--- config.mk ---
export PLATFORM = asap7
export DESIGN_NAME = operand_issue_flat
export DESIGN_NICKNAME = d
export VERILOG_FILES = /design/src/rtl/operand_issue_if.sv /design/src/rtl/operand_issue.sv /design/src/flat_wrapper.sv
export SDC_FILE = /design/constraint.sdc
export NUM_CORES = 1
export LEC_CHECK = 0
export ABC_AREA = 1
export BUFFER_PORTS_ARGS = -buffer_cell BUFx2_ASAP7_75t_R
export CORE_MARGIN = 1
export CORE_UTILIZATION = 50
export CORNER = WC
export DETAILED_ROUTE_END_ITERATION = 7
export PLACE_DENSITY = 0.71
export SYNTH_ARGS = -nofsm -noshare
export SYNTH_HDL_FRONTEND = slang
export SYNTH_SLANG_ARGS = --single-unit
--- constraint.sdc ---
# times in ps, capacitances in fF
create_clock -name clk -period 1260 [get_ports clk]
set_clock_uncertainty 10 [all_clocks]
set_input_delay 189 -clock clk [delete_from_list [all_inputs] [get_ports clk]]
set_output_delay 189 -clock clk [all_outputs]
set_load 1 [all_outputs]
--- src/rtl/operand_issue_if.sv ---
// Handshake and bus bundle between the instruction source, the writeback stage and
// the operand_issue stage. The issue stage is the slave; the surrounding pipeline is the master.
interface operand_issue_if #(
   parameter int DATA_W = 19,
   parameter int RA_W   = 3
);
   logic              in_valid;
   logic              in_ready;
   logic [DATA_W-1:0] instr;
   logic              wb_en;
   logic [RA_W-1:0]   wb_addr;
   logic [DATA_W-1:0] wb_data;
   logic              out_valid;
   logic              out_ready;
   logic [DATA_W-1:0] op1;
   logic [DATA_W-1:0] op2;
   logic [4:0]        opcode;
   logic [9:0]        immediate;
   logic [RA_W-1:0]   rd;
   logic              illegal;

   modport master (
      output in_valid, instr, wb_en, wb_addr, wb_data, out_ready,
      input  in_ready, out_valid, op1, op2, opcode, immediate, rd, illegal
   );

   modport slave (
      input  in_valid, instr, wb_en, wb_addr, wb_data, out_ready,
      output in_ready, out_valid, op1, op2, opcode, immediate, rd, illegal
   );
endinterface

--- src/rtl/operand_issue.sv ---
// Decode/operand-fetch stage feeding the 19-bit ALU: register file read with writeback
// bypass, busy-bit scoreboard stall, and a one-deep registered output with hold.
module operand_issue #(
   parameter int DATA_W = 19,
   parameter int NREG   = 8,
   parameter int RA_W   = 3
) (
   input  logic             clk,
   input  logic             rst,
   operand_issue_if.slave   bus_io
);

   logic [DATA_W-1:0] regfile_q [NREG];
   logic [NREG-1:0]   busy_q;
   logic [NREG-1:0]   busy_d;

   logic              out_valid_q;
   logic [DATA_W-1:0] op1_q;
   logic [DATA_W-1:0] op2_q;
   logic [4:0]        opcode_q;
   logic [9:0]        imm_q;
   logic [RA_W-1:0]   rd_q;
   logic              illegal_q;

   logic [4:0]        dec_opcode;
   logic              is_itype;
   logic              is_unary;
   logic              uses_rs2;
   logic [RA_W-1:0]   dec_rd;
   logic [RA_W-1:0]   dec_rs1;
   logic [RA_W-1:0]   dec_rs2;
   logic [DATA_W-1:0] rs1_val;
   logic [DATA_W-1:0] rs2_val;
   logic              wb_hit;
   logic              hazard;
   logic              in_ready;
   logic              accept;

   // A writeback landing this cycle releases its register in time for the read.
   function automatic logic is_pending(input logic [NREG-1:0] busy,
                                       input logic [RA_W-1:0] addr,
                                       input logic            hit,
                                       input logic [RA_W-1:0] waddr);
      return busy[addr] && !(hit && (waddr == addr));
   endfunction

   assign dec_opcode = bus_io.instr[18:14];
   assign is_itype   = dec_opcode[4];
   assign dec_rd     = bus_io.instr[13:11];
   assign dec_rs1    = is_itype ? bus_io.instr[13:11] : bus_io.instr[10:8];
   assign dec_rs2    = bus_io.instr[7:5];
   assign is_unary   = (dec_opcode == 5'b00111) || (dec_opcode == 5'b01001) ||
                       (dec_opcode == 5'b01010) || (dec_opcode == 5'b01100) ||
                       (dec_opcode == 5'b01101);
   assign uses_rs2   = !is_itype && !is_unary;
   assign wb_hit     = bus_io.wb_en && (bus_io.wb_addr != '0);

   always_comb begin
      rs1_val = '0;
      rs2_val = '0;
      if (dec_rs1 != '0) begin
         rs1_val = (wb_hit && (bus_io.wb_addr == dec_rs1)) ? bus_io.wb_data : regfile_q[dec_rs1];
      end
      if (dec_rs2 != '0) begin
         rs2_val = (wb_hit && (bus_io.wb_addr == dec_rs2)) ? bus_io.wb_data : regfile_q[dec_rs2];
      end
   end

   assign hazard   = is_pending(busy_q, dec_rs1, wb_hit, bus_io.wb_addr) ||
                     is_pending(busy_q, dec_rd, wb_hit, bus_io.wb_addr) ||
                     (uses_rs2 && is_pending(busy_q, dec_rs2, wb_hit, bus_io.wb_addr));
   assign in_ready = (!out_valid_q || bus_io.out_ready) && !hazard;
   assign accept   = bus_io.in_valid && in_ready;

   // Clear from writeback first so a same-register issue in the same cycle wins.
   always_comb begin
      busy_d = busy_q;
      if (wb_hit) begin
         busy_d[bus_io.wb_addr] = 1'b0;
      end
      if (accept && (dec_rd != '0)) begin
         busy_d[dec_rd] = 1'b1;
      end
   end

   always_ff @(posedge clk or posedge rst) begin
      if (rst) begin
         for (int i = 0; i < NREG; i++) begin
            regfile_q[i] <= '0;
         end
         busy_q      <= '0;
         out_valid_q <= 1'b0;
         op1_q       <= '0;
         op2_q       <= '0;
         opcode_q    <= '0;
         imm_q       <= '0;
         rd_q        <= '0;
         illegal_q   <= 1'b0;
      end else begin
         if (wb_hit) begin
            regfile_q[bus_io.wb_addr] <= bus_io.wb_data;
         end
         busy_q <= busy_d;
         if (accept) begin
            out_valid_q <= 1'b1;
            op1_q       <= rs1_val;
            op2_q       <= uses_rs2 ? rs2_val : '0;
            opcode_q    <= dec_opcode;
            imm_q       <= is_itype ? bus_io.instr[9:0] : 10'd0;
            rd_q        <= dec_rd;
            illegal_q   <= (dec_opcode > 5'b10011);
         end else if (bus_io.out_ready) begin
            out_valid_q <= 1'b0;
         end
      end
   end

   assign bus_io.in_ready  = in_ready;
   assign bus_io.out_valid = out_valid_q;
   assign bus_io.op1       = op1_q;
   assign bus_io.op2       = op2_q;
   assign bus_io.opcode    = opcode_q;
   assign bus_io.immediate = imm_q;
   assign bus_io.rd        = rd_q;
   assign bus_io.illegal   = illegal_q;

endmodule
--- src/flat_wrapper.sv ---
// flat-port wrapper written by rule: the top's interface ports become plain ports
module operand_issue_flat 
#(
   parameter int DATA_W = 19,
   parameter int NREG   = 8,
   parameter int RA_W   = 3
)
  (clk, rst, bus_io_in_valid, bus_io_instr, bus_io_wb_en, bus_io_wb_addr, bus_io_wb_data, bus_io_out_ready, bus_io_in_ready, bus_io_out_valid, bus_io_op1, bus_io_op2, bus_io_opcode, bus_io_immediate, bus_io_rd, bus_io_illegal);
  operand_issue_if #(.DATA_W(DATA_W), .RA_W(RA_W)) bus_io_i ();
  input  logic clk;
  input  logic rst;
  input wire logic [$bits(bus_io_i.in_valid)-1:0] bus_io_in_valid;
  input wire logic [$bits(bus_io_i.instr)-1:0] bus_io_instr;
  input wire logic [$bits(bus_io_i.wb_en)-1:0] bus_io_wb_en;
  input wire logic [$bits(bus_io_i.wb_addr)-1:0] bus_io_wb_addr;
  input wire logic [$bits(bus_io_i.wb_data)-1:0] bus_io_wb_data;
  input wire logic [$bits(bus_io_i.out_ready)-1:0] bus_io_out_ready;
  output wire logic [$bits(bus_io_i.in_ready)-1:0] bus_io_in_ready;
  output wire logic [$bits(bus_io_i.out_valid)-1:0] bus_io_out_valid;
  output wire logic [$bits(bus_io_i.op1)-1:0] bus_io_op1;
  output wire logic [$bits(bus_io_i.op2)-1:0] bus_io_op2;
  output wire logic [$bits(bus_io_i.opcode)-1:0] bus_io_opcode;
  output wire logic [$bits(bus_io_i.immediate)-1:0] bus_io_immediate;
  output wire logic [$bits(bus_io_i.rd)-1:0] bus_io_rd;
  output wire logic [$bits(bus_io_i.illegal)-1:0] bus_io_illegal;
  assign bus_io_i.in_valid = bus_io_in_valid;
  assign bus_io_i.instr = bus_io_instr;
  assign bus_io_i.wb_en = bus_io_wb_en;
  assign bus_io_i.wb_addr = bus_io_wb_addr;
  assign bus_io_i.wb_data = bus_io_wb_data;
  assign bus_io_i.out_ready = bus_io_out_ready;
  assign bus_io_in_ready = bus_io_i.in_ready;
  assign bus_io_out_valid = bus_io_i.out_valid;
  assign bus_io_op1 = bus_io_i.op1;
  assign bus_io_op2 = bus_io_i.op2;
  assign bus_io_opcode = bus_io_i.opcode;
  assign bus_io_immediate = bus_io_i.immediate;
  assign bus_io_rd = bus_io_i.rd;
  assign bus_io_illegal = bus_io_i.illegal;
  operand_issue #(.DATA_W(DATA_W), .NREG(NREG), .RA_W(RA_W)) u_core (.clk(clk), .rst(rst), .bus_io(bus_io_i));
endmodule
=== Word level (Yosys, flattened, before mapping) ===
Cells that the tools add are included.
Widths: inputs -> output; s select.

* $lt $le $gt $ge: 11
* Equal/unequal tests: 8
* Muxes and demuxes: 30
* Bitwise operators: 6
* Reductions and logical operators: 34

{| class="wikitable"
|+ Operators with widths
! operator !! number
|-
| $mux 19 || 10
|-
| $bwmux 152 || 1
|-
| $bmux 19 s3 || 2
|-
| $demux 19 s3 || 1
|-
| $eq 5x4->1 const B || 4
|-
| $lt 3x4->1 const B || 4
|-
| $mux 8 || 2
|-
| $logic_and 1x1->1 || 15
|-
| $ge 4x4->1 const B || 3
|-
| $not 3->4 || 3
|-
| $reduce_bool 3->1 || 4
|-
| $mux 10 || 1
|-
| $bmux 1 s3 || 3
|-
| $eq 3x3->1 || 3
|-
| $and 8x8->8 || 1
|-
| $not 8->8 || 1
|-
| $or 8x8->8 || 1
|-
| $logic_not 1->1 || 7
|-
| $logic_or 1x1->1 || 7
|-
| $mux 1 || 7
|-
| $demux 1 s3 || 2
|-
| $ge 3x1->1 const B || 2
|-
| $eq 5x3->1 const B || 1
|-
| $gt 5x5->1 const B || 1
|-
| other kinds (3) || 3
|}

* Register bits after elaboration: 218
* Input port bits: 46
* Word-level logic and storage cells: 105

=== Longest topological paths before layout ===
Gate-level depths: netlist of run 1.

* Depth in word-level cells: 14
* Gate-level depth with buffers: 14

=== Worst setup path before layout of run 1 ===
No wires, ideal clock.

* Kind: input to output
* Start point: input bus_io_instr[18]
* End point: output bus_io_in_ready
* Arrival: 594.1 ps
* Data required time: 1061.0 ps
* Slack: 466.9 ps
* Cell stages on the path: 11
* Cells stage by stage: BUFx4f INVx4 NOR2x2 NOR2x2 XOR2x1 NOR2x1 NAND2x2 OAI21x1 NAND2x1 BUFx2 INVx1

* Word-level cells in the longest chain between the ends: 11

{| class="wikitable"
|+ Ends and longest elaborated chain
! item !! line !! source
|-
| start, declared || flat_wrapper.sv:13 || <nowiki>input wire logic [$bits(bus_io_i.instr)-1:0] bus_io_instr;</nowiki>
|-
| $eq 5x3->1 / $eq 5x4->1 (equally long branches) || operand_issue.sv:52 || <nowiki>assign is_unary = (dec_opcode == 5'b00111) || (dec_opcode == 5'b01001) ||</nowiki>
|-
| $logic_or 1x1->1 (2 in series) || operand_issue.sv:52 ||
|-
| $logic_or 1x1->1 (2 in series) || operand_issue.sv:53 || <nowiki>(dec_opcode == 5'b01010) || (dec_opcode == 5'b01100) ||</nowiki>
|-
| $logic_not 1->1 || operand_issue.sv:55 || <nowiki>assign uses_rs2 = !is_itype && !is_unary;</nowiki>
|-
| $logic_and 1x1->1 || operand_issue.sv:55 ||
|-
| $logic_and 1x1->1 || operand_issue.sv:71 || <nowiki>(uses_rs2 && is_pending(busy_q, dec_rs2, wb_hit, bus_io.wb_addr));</nowiki>
|-
| $logic_or 1x1->1 * || operand_issue.sv:70 || <nowiki>is_pending(busy_q, dec_rd, wb_hit, bus_io.wb_addr) ||</nowiki>
|-
| $logic_not 1->1 * || operand_issue.sv:72 || <nowiki>assign in_ready = (!out_valid_q || bus_io.out_ready) && !hazard;</nowiki>
|-
| $logic_and 1x1->1 * || operand_issue.sv:72 ||
|-
| end, declared || flat_wrapper.sv:18 || <nowiki>output wire logic [$bits(bus_io_i.in_ready)-1:0] bus_io_in_ready;</nowiki>
|}

Every way passes the cells marked *; elsewhere a longest branch is shown, timed or not. The select of a mux whose other input is x is not followed.

=== Worst setup path in the final report of run 1 ===
* Start point: input bus_io_instr[6]
* End point: output bus_io_in_ready

* Word-level cells in the longest chain between the ends: 8

{| class="wikitable"
|+ Ends and longest elaborated chain
! item !! line !! source
|-
| branches (longest 3 deep; another with $bmux 1 s3) || - ||
|-
| $logic_and 1x1->1 * || operand_issue.sv:44 || <nowiki>return busy[addr] && !(hit && (waddr == addr));</nowiki>
|-
| $logic_and 1x1->1 * || operand_issue.sv:71 ||
|-
| $logic_or 1x1->1 * || operand_issue.sv:70 ||
|-
| $logic_not 1->1 * || operand_issue.sv:72 ||
|-
| $logic_and 1x1->1 * || operand_issue.sv:72 ||
|}

Every way passes the cells marked *. The select of a mux whose other input is x is not followed.

==> impl_results.md, run 1 <==
* Mapped Avg Cell Area at 0.133 um^2
* Seq cells post-synth at 198
* Total setup buffers inserted after CTS at 0
* N_diodes at 0
* First DRT Iteration DRCs at 257
* Max Clk Rate at 1030 MHz
* Vias in the first global route at 11900
* Die ar. at approximately 460 um^2
* Clock sinks at 198
* Clock root buffer master: BUFx4
* Overall power at 525 uW
* Drt wl/cell at between 2 and 3 um
* Status: finished, final reports clean
* Largest net degree at the start of global routing at a little under 90
* Final setup TNS at 0 ps
* Worst path arrival time at 773 ps
* Global Route Usage Sum at a little under an eighth
* Largest family of logic cells by synthesized area: compound AO/OA/AOI/OAI gates
* Remaining global-route overflow at 0
* Slew @ Worst Pin at 264 ps
* DRT Pass-1 Iters at 4
* Drt drc at 0
* Synth cell types at 32
* Top Ports at 105
* Final min period at 972 ps
* Yosys warnings at 1
* Crit. End Element: output port
* Max Buffers Root-to-Sink at 2
* I/O Buffers at 104
* Post-Syn Instances at approximately 1400
* Vias at 13600
* RSZ-0062 raised after global routing: false
* DR WL M4 at 655 um
* Cell area after synthesis at 187 um^2
* Xor and xnor area share after synthesis at 0.871%
* Worst EP required at 1061 ps
* CP startpoint kind: input pin
* Initial Util at 50.6%
* Pwr/cell area at 2540 nW/um^2
* Leakage at between 1500 and 2000 nW
* Sequential share of the synthesized area at 40.0%
* Die extent in y at 21.4 um
* Area growth from synthesis to layout at 10.2%
* Worst-Skew Late Latency at 131 ps
* Worst rel slew slack at 17.4%
* Hold crit path type: in2reg
* Compound-Gate Fraction of Synth Area at between 30% and 40%
* Clock tree from TritonCTS: done
* CTS H-tree lvls at 4
* Worst vdd ir at 0.000888 V
* Num CTS Buffers at 17
* RePlAce Congestion at 0.587
* Fillcell total at 1985
* Clk slew on worst S/H paths at ~28 ps
* M3 wire length at 2.08 mm
* Fraction of layout cells with a size suffix above 1 at 14.3%
* FP Rows at 71
* Number of hold buffers added after cts at 0
* Worst Path Max Fanout at 21
* Slew Limit Fails at 0
* Post-DRT Antenna Nets at 0
* Fin crit share at between 70% and 80%
* Post-DP HPWL at 2.98 mm
* Die width at roughly 21 um
* # setup viols final at 0
* First-pass GRT wire length at 6.87 mm
* Core box area at approximately 370 um^2
* Endpoints failing hold at 0
* # Max-Cap Violations at 0
* Drt total wl at 4.46 mm
* Nets at 1667
* Vias/cell at ~7.6
* Crit path kind: in2out
* Adder-cell share of the synthesized area at 0%
* Simple-Gate Fraction of Synth Area at 15.3%
* M2 Routed Length at 1.65 mm
* PostCTS Resize Cnt at 0
kinds of logic (layout without fill, tap and decap cells):
| family | count (synthesis) | after routing |
|---|---|---|
| xor gates and xnor gates | 10 | 10 |
| and+or+nand+nor | 315 | 315 |
| DFF | 198 | 198 |
| buffers and inverters | 292 | 324 |
| other | 1 | 198 |
| AOI/OAI and AO/OA | 589 | 589 |
synth_stat cells:
master	number	share of area (%)
AO21x1	223	10
OAI21x1	212	13
DFFASRHQNx1	198	40
NOR2x1	159	7.4
INVx1	158	3.7
BUFx2	120	4.7
NAND2x1	65	3.0
AND3x1	59	2.8
AOI21x1	59	3.7
OA21x2	33	1.8
AOI211x1	29	2.7
AO22x1	11	0.77
AOI221x1	11	1.2
OAI22x1	8	0.62
OR2x2	7	0.33
BUFx3	6	0.28
AND2x2	5	0.23
NAND3x1	5	0.43
NOR2x2	5	0.39
NOR3x1	5	0.43
BUFx6f	4	0.31
XNOR2x2	4	0.34
XOR2x2	4	0.34
AO221x1	3	0.23
BUFx4	2	0.11
NAND2x2	2	0.16
OR3x1	2	0.093
XOR2x1	2	0.19
BUFx4f	1	0.062
INVx4	1	0.047
OR4x1	1	0.054
TIEHIx1	1	0.023
registers in the layout, indices dropped and copies added (netlist names):
name,flops
u_core.regfile_q,133
u_core.bus_io.op1,19
u_core.bus_io.op2,19
u_core.bus_io.immediate,10
u_core.busy_q,7
u_core.bus_io.opcode,5
u_core.bus_io.rd,3
u_core.bus_io.illegal,1
u_core.bus_io.out_valid,1
final cells by class:
type | count | area (um^2) | share of cell area (%)
clock inverter | 12 | 2.17 | 1.05
multi-input combinational | 914 | 95.2 | 46.1
tie | 198 | 8.66 | 4.19
sequential | 198 | 75.1 | 36.3
timing repair buffer | 133 | 10.4 | 5.01
clock buffer | 20 | 3.95 | 1.91
inverter | 159 | 7.14 | 3.46
tap | 142 | 4.14 | 2.00
path summary, 6_finish.rpt:
check | start | end | slack [ps] | cells after the start
setup / recovery | bus_io_instr[6] | bus_io_in_ready | 288 | 12
max in group asynchronous | rst | u_core.regfile_q[11]$_DFFE_PP0P_ | 889 | 3
setup reg to reg | u_core.busy_q[4]$_DFF_PP0_ | u_core.bus_io.immediate[2]$_DFFE_PP0P_ | 691 | 10
min in group asynchronous | rst | u_core.bus_io.op1[7]$_DFFE_PP0P_ | 98 | 2
hold reg to reg | u_core.bus_io.op1[0]$_DFFE_PP0P_ | u_core.bus_io.op1[0]$_DFFE_PP0P_ | 84 | 3
hold / removal | bus_io_instr[4] | u_core.bus_io.immediate[4]$_DFFE_PP0P_ | 76 | 3
through the flow:
step / std cells / hold slack (ps) / setup slack [ps] / utilization [%] / area [um^2]
2_1_floorplan: 1602 / 87.9 / 105 / - / 196
3_3_place_gp: 1743 / 84.8 / 305 / 54.0 / 200
3_5_place_dp: 1743 / 85.5 / 300 / 54.0 / 200
4_1_cts: 1775 / 70.5 / 300 / 55.6 / 206
5_1_grt: 1776 / 67.0 / 264 / 55.8 / 207
6_report: 1776 / 75.9 / 288 / 55.8 / 207
placed cells by master (no fill, tap or decap), types with 11 or more instances in the layout:
cell type,synthesis,final
AND3x1,59,59
AO21x1,223,223
AO22x1,11,11
AOI211x1,29,29
AOI21x1,59,59
AOI221x1,11,11
BUFx10,0,18
BUFx2,120,124
DFFASRHQNx1,198,198
INVx1,158,151
NAND2x1,65,65
NOR2x1,159,159
OA21x2,33,33
OAI21x1,212,212
TIEHIx1,1,198
report_power, final:
group          leakage, nW  internal, mW  switching [mW]
logic                 1180        0.0842           0.115
registers              458         0.181          0.0275
clock network          104        0.0565          0.0587
critical path, stage by stage:
cell     delay, ps
BUFx2           75
INVx2           86
NOR2x1          95
BUFx2           95
AOI21x1         28
NAND2x1         27
OAI21x1         24
NOR3x1          24
NOR2x1          30
NAND2x1         35
INVx1           18
BUFx2           32
layer usage:
layer / vias to the layer above / GRT usage, % / part of all wire [%]
M1: 4901 / - / -
M2: 7617 / 29.5 / 37
M3: 984 / 22.5 / 47
M4: 60 / 4.71 / 15
M5: 0 / 2.18 / 1.5
M6: 0 / 0 / 0
M7: - / 0 / 0
Power figures use the tool's default switching activity.
==> run 2, diff against run 1 <==
--- a/config.mk
+++ b/config.mk
@@ -5,13 +5,13 @@
 export SDC_FILE = /design/constraint.sdc
 export NUM_CORES = 1
 export LEC_CHECK = 0
-export ABC_AREA = 1
+export ABC_AREA = 0
 export BUFFER_PORTS_ARGS = -buffer_cell BUFx2_ASAP7_75t_R
 export CORE_MARGIN = 1
 export CORE_UTILIZATION = 50
 export CORNER = WC
 export DETAILED_ROUTE_END_ITERATION = 7
-export PLACE_DENSITY = 0.71
+export PLACE_DENSITY = 0.74
 export SYNTH_ARGS = -nofsm -noshare
 export SYNTH_HDL_FRONTEND = slang
 export SYNTH_SLANG_ARGS = --single-unit
==> constraint.sdc (replaced) <==
# times in ps, capacitances in fF
create_clock -name clk -period 830 [get_ports clk]
set_clock_uncertainty 10 [all_clocks]
set_input_delay 124.5 -clock clk [delete_from_list [all_inputs] [get_ports clk]]
set_output_delay 124.5 -clock clk [all_outputs]
set_load 1 [all_outputs]
==> run 2 against run 1 <==
Effect of this change:
- sequential power increased by 55%
- synthesized area fell by 4.9%
- final area shrank 4.6%
- utilization rose by 0.38 points
- setup slack lost 190 ps
- die area is 4.4% lower
- global-route usage hardly changed
- first-iteration DRC count grew 13%
- synthesized cell count shrank 3.9%
- critical path depth is 4 lower
- routed wire length decreased by 2.9%
- cell count shrank 2.4%
- critical path type unchanged
- largest power group unchanged
==> impl_results.md, run 2 <==
* Synth cell types at 33
* Most common cell in the netlist: NAND2x1
* Pwr/cell area at 3950 nW/um^2
* Max Buffers Root-to-Sink at 2
* Clock root buffer master: BUFx4
* Crit-path cells: BUFx2 -> INVx1 -> AOI21x1 -> XNOR2x2 -> AND4x1 -> OR3x2 -> AND4x1 -> BUFx2
* Crit path kind: in2out
* Clock tree from TritonCTS: done
* CTS H-tree lvls at 4
* Fin crit share at 88.8%
* Setup crit end: bus_io_in_ready
* Area growth from synthesis to layout at 10.6%
* Slew Limit Fails at 0
* Commonest cells post-synth: NAND2x1, OA21x2, DFFASRHQNx1, INVx1, AO21x1
* WP depth at 8
* Predominant post-synthesis flop cell: DFFASRHQNx1
* Worst reg2reg endpoint: u_core.bus_io.op2[7]$_DFFE_PP0P_
* Max Clk Rate at 1360 MHz
* # Max-Cap Violations at 0
* Drt wl/cell at 2.50 um
* Max reg flops at 133
* FP Rows at 69
* Drt drc at 0
* Initial Util at 50.8%
* Nets at 1630
* Hold crit path type: in2reg
* Synth area leader: DFFASRHQNx1
* Crit. End Element: output port
* Crit path launch: bus_io_instr[18]
* Worst Path Max Fanout at 11
* M3 wire length at 2.03 mm
* Synth area leaders: DFFASRHQNx1, OA21x2, NAND2x1, OA211x2, AO21x1
* Worst reg2reg path depth at 8
* Hold WS at 20.0 ps
* N_diodes at 0
* Top Ports at 105
* PostCTS Resize Cnt at 0
* Worst-Skew Late Latency at 130 ps
* Num CTS Buffers at 17
* M2 Routed Length at 1.55 mm
* Largest net degree at the start of global routing at 92
* Ys async rst share at 100%
* Vias at between 10000 and 15000
* Worst EP required at 696 ps
* Status: finished, final reports clean
* Clock sinks at 198
* Top-area cell type share of the netlist area at between 40% and 50%
* First DRT Iteration DRCs at 290
* Final min period at 737 ps
* Worst vdd ir at 0.00177 V
* Die width at about 21 um
* Core box area at 351 um^2
* Final core utilization at around 56%
* Leakage at 1750 nW
* Worst path arrival time at between 600 and 700 ps
* Vias in the first global route at 11900
* Die ar. at 436 um^2
* Post-DP HPWL at 2.82 mm
* Remaining global-route overflow at 0
* First-pass GRT wire length at 6.55 mm
* Seq cells post-synth at between 150 and 200
* Most frequent cells in the layout: NAND2x1, OA21x2, DFFASRHQNx1, TIEHIx1, INVx1
* Worst reg2reg setup slack at 255 ps
* DRT Pass-1 Iters at 4
* CP startpoint kind: input pin
* Worst reg2reg startpoint: u_core.busy_q[4]$_DFF_PP0_
* Endpoints failing hold at 0
* Sequential share of the synthesized area at 42.1%
* Overall power at 778 uW
* Yosys warnings at 1
* Final setup TNS at 0 ps
* Drt total wl at roughly 4.3 mm
* Clk slew on worst S/H paths at 28 ps
* Cell area after synthesis at 178 um^2
* RSZ-0062 raised after global routing: false
* Die extent in y at 20.9 um
* CP delay by family, top: simple AND/OR/NAND/NOR gates
* Slew @ Worst Pin at roughly 270 ps
* Post-Syn Instances at 1350
* Fraction of layout cells with a size suffix above 1 at 32.4%
* Commonest non-fill, non-tap cell in the layout: NAND2x1
* DR WL M4 at 657 um
* Global Route Usage Sum at between 10% and 20%
* Vias/cell at 7.84
* Critical-path top delay cell: AOI21x1
* Buf/Inv on CP at 3
* Critical Path Max Stage Delay at 89 ps
* Worst rel slew slack at 14.5%
* Mapped Avg Cell Area at 0.132 um^2
* I/O Buffers at ~100
* Biggest register: u_core.regfile_q
* # setup viols final at 0
* Post-DRT Antenna Nets at 0
* RePlAce Congestion at 0.594
[run 2: cell count changes in the layout (fill, tap and decap cells not counted), sizes merged, moves of 40 or more]
cell | before | now
AO21 | 223 | 125
AOI21 | 59 | 18
NAND2 | 67 | 223
NOR2 | 164 | 4
OA21 | 33 | 206
OA211 | 0 | 105
OAI21 | 212 | 2
OR3 | 2 | 42
[run 2: cell type report]
class	instances	area, um^2
fillers	1825	154
multi-input cells	869	86.6
flip-flops and latches	198	75.1
repair buffers	138	10.5
tie cells	198	8.66
inverters	162	7.16
clock buffers	21	4.05
well taps	138	4.02
clock inverters	10	1.06
[run 2: how the worst min path moves through the flow]
stage                                                start                                      to  slack, ps  depth (start not counted)
global placement    u_core.bus_io.immediate[1]$_DFFE_PP0P_  u_core.bus_io.immediate[1]$_DFFE_PP0P_         92                          2
CTS                                                    rst       u_core.bus_io.op1[11]$_DFFE_PP0P_          4                          2
finish                                    bus_io_instr[14]     u_core.bus_io.opcode[0]$_DFFE_PP0P_         20                          2
floorplan                u_core.regfile_q[100]$_DFFE_PP0P_       u_core.regfile_q[100]$_DFFE_PP0P_         90                          2
detailed placement        u_core.regfile_q[43]$_DFFE_PP0P_        u_core.regfile_q[43]$_DFFE_PP0P_         92                          2
global route                              bus_io_instr[14]     u_core.bus_io.opcode[0]$_DFFE_PP0P_         10                          2
[run 2: where the power goes]
part / leakage (nW) / total, mW / switching (mW) / internal [mW]
clock network: 102 / 0.171 / 0.0850 / 0.0855
logic: 1130 / 0.285 / 0.132 / 0.152
registers: 517 / 0.323 / 0.0369 / 0.285
total: 1750 / 0.778 / 0.254 / 0.522
[run 2: routing by layer]
metal | share of wire, % | GRT usage, % | up-vias
M7 | 0 | 0 | -
M3 | 47 | 23.3 | 1134
M4 | 15 | 3.56 | 97
M6 | 0.046 | 0 | 0
M5 | 2.1 | 2.23 | 2
M2 | 36 | 29.6 | 7509
M1 | - | - | 4847
[run 2: repair_timing]
item,CTS,global route
setup buffers,0,0
endpoints found under the hold margin,0,1
hold buffers,0,1
[run 2: per-stage QoR]
stage | instances | cell area (um^2) | worst slack (ps)
floorplan | 1547 | 187 | 232
global route | 1734 | 197 | 82.0
detailed placement | 1702 | 192 | 104
global placement | 1702 | 192 | 116
CTS | 1733 | 197 | 108
finish | 1734 | 197 | 93.2
[run 2: kinds of logic after synthesis]
logic type | after synthesis | synth area share, %
AO/OA/AOI/OAI | 509 | 30.2
AND/OR/NAND/NOR | 349 | 17.3
buffers and inverters | 282 | 9.31
flip-flops | 198 | 42.1
XOR/XNOR | 11 | 1.01
other | 1 | 0.0245
==> run 3, diff against run 2 <==
--- a/config.mk
+++ b/config.mk
@@ -10,6 +10,7 @@
 export CORE_MARGIN = 1
 export CORE_UTILIZATION = 50
 export CORNER = WC
+export CTS_BUF_LIST = BUFx8_ASAP7_75t_R
 export DETAILED_ROUTE_END_ITERATION = 7
 export PLACE_DENSITY = 0.74
 export SYNTH_ARGS = -nofsm -noshare
==> run 3 against run 2 <==
Effect of this change:
- utilization down 0.27 points
- worst hold slack better by 14 ps
- sequential share of layout area up 0.18 points
- routed wire length down 0.25%
- combinational power about the same
- global-route usage down 0.064 points
- largest power group unchanged
- non-clock buffer count down 1
- sequential cell count unchanged
- register-to-register slack better by 3 ps
- maximum frequency up 0.17%
==> impl_results.md, run 3 (synthesis gave the netlist of run 2 again) <==
* Remaining global-route overflow at 0
* Global Route Usage Sum at 11.9%
* Worst-Skew Late Latency at around 96 ps
* DR WL M4 at about 650 um
* Max Buffers Root-to-Sink at 2
* Vias/cell at 7.83
* First DRT Iteration DRCs at 356
* Max reg flops at 133
* Worst path arrival time at 601 ps
* Biggest register: u_core.regfile_q
* Flop pwr share at 42.9%
* Post-DRT Antenna Nets at 0
* Vias in the first global route at 11800
* Worst Path Max Fanout at 11
* Number of hold buffers added after cts at 0
* Leakage at 1730 nW
* First-pass GRT wire length at 6.53 mm
* Worst EP required at 696 ps
* Hold crit path type: in2async
* Design area at between 150 and 200 um^2
* Clock root buffer master: BUFx8
* Most frequent cells in the layout: NAND2x1, OA21x2, DFFASRHQNx1, TIEHIx1, INVx1
* FP Rows at 69
* Top Metal Used: M6
* Drt wl/cell at roughly 2.5 um
* Core box area at 351 um^2
* Die ar. at 436 um^2
* Fraction of layout cells with a size suffix above 1 at roughly a third
* # Max-Cap Violations at 0
* N_diodes at 0
* Total setup buffers inserted after CTS at 0
* I/O Buffers at 104
* Pwr/cell area at 3830 nW/um^2
* Clock share of power at 19.2%
* Sw power at 251 uW
* # setup viols final at 0
* Worst reg2reg startpoint: u_core.busy_q[4]$_DFF_PP0_
* CTS H-tree lvls at 4
* Crit path kind: in2out
* Worst reg2reg setup slack at 257 ps
* Commonest non-fill, non-tap cell in the layout: NAND2x1
* Crit. End Element: output port
* Pre-CTS WS at around 100 ps
* Die width at 20.9 um
* PostCTS Resize Cnt at 0
* Drt total wl at roughly 4.3 mm
* DRT Pass-1 Iters at 4
* DP Area at 192 um^2
* Top Ports at approximately 110
* Fin crit share at 88.6%
* Worst vdd ir at 0.00140 V
* Final core utilization at 55.9%
* Num CTS Buffers at 17
* Final setup TNS at 0 ps
* Worst reg2reg path depth at 8
* Fin worst setup slack at 94.5 ps
* Nets at 1629
* Final min period at 736 ps
* Largest net degree at the start of global routing at 92
* M3 wire length at approximately 2.0 mm
* Post-DP HPWL at 2.82 mm
* Status: finished, final reports clean
* Worst rel slew slack at 20.3%
* Comb pwr share at 37.9%
* Initial Util at 50.8%
* Int Power at between 400 and 500 uW
* Worst reg2reg endpoint: u_core.bus_io.op2[4]$_DFFE_PP0P_
* Drt drc at 0
* Clk slew on worst S/H paths at around 31 ps
* CP startpoint kind: input pin
* Vias at 13600
* Die extent in y at 20.9 um
* Area growth from synthesis to layout at 10.1%
* Clock tree from TritonCTS: done
* Clock sinks at slightly below 200
* Slew Limit Fails at 0
* Switching Fraction at 33.4%
* RSZ-0062 raised after global routing: false
* M2 Routed Length at 1.55 mm
* Slew @ Worst Pin at 255 ps
* RePlAce Congestion at 0.594
* Endpoints failing hold at 0
* Max Clk Rate at 1360 MHz
* Fillcell total at between 1500 and 2000
[run 3: how the worst max path moves through the flow]
stage                      from  slack, ps                                      to
5_1_grt        bus_io_instr[18]         82                         bus_io_in_ready
3_5_place_dp    bus_io_instr[5]        104        u_core.bus_io.op2[4]$_DFFE_PP0P_
3_3_place_gp    bus_io_instr[5]        116  u_core.bus_io.immediate[6]$_DFFE_PP0P_
6_report       bus_io_instr[18]         94                         bus_io_in_ready
2_1_floorplan               rst        232       u_core.bus_io.illegal$_DFFE_PP0P_
4_1_cts        bus_io_instr[18]        110                         bus_io_in_ready
[run 3: power by group through the flow]
stage	registers, mW	clock network [mW]	logic (mW)
finish	0.322	0.144	0.284
floorplan	0.324	0	0.232
global route	0.325	0.151	0.299
CTS	0.322	0.145	0.284
detailed placement	0.327	0	0.283
global placement	0.326	0	0.280
[run 3: worst max-delay path: stages]
cell,delay (ps)
BUFx2,41
INVx1,60
AOI21x1,89
XNOR2x2,65
AND4x1,52
OR3x2,41
AND4x1,77
BUFx2,48
[run 3: final cells by class]
| cell class | count | area (um^2) | area share, % |
|---|---|---|---|
| clock buffers | 17 | 2.97 | 1.52 |
| clock inverters | 14 | 1.28 | 0.654 |
| inverters | 162 | 7.16 | 3.65 |
| multi-input cells | 869 | 86.6 | 44.1 |
| flip-flops and latches | 198 | 75.1 | 38.3 |
| well taps | 138 | 4.02 | 2.05 |
| tie cells | 198 | 8.66 | 4.41 |
| repair buffers | 137 | 10.4 | 5.32 |
[run 3: through the flow]
step,total power [mW],instances,hold WS [ps]
2_1_floorplan,0.556,1547,90.4
3_3_place_gp,0.606,1702,92.0
3_5_place_dp,0.610,1702,92.2
4_1_cts,0.751,1733,41.3
5_1_grt,0.775,1733,35.9
6_report,0.751,1733,33.7
[run 3: routing by layer]
metal / GRT usage [%] / vias to the layer above
M1: - / 4843
M2: 29.5 / 7523
M3: 23.2 / 1108
M4: 3.42 / 89
M5: 2.23 / 2
M6: 0 / 0
M7: 0 / -
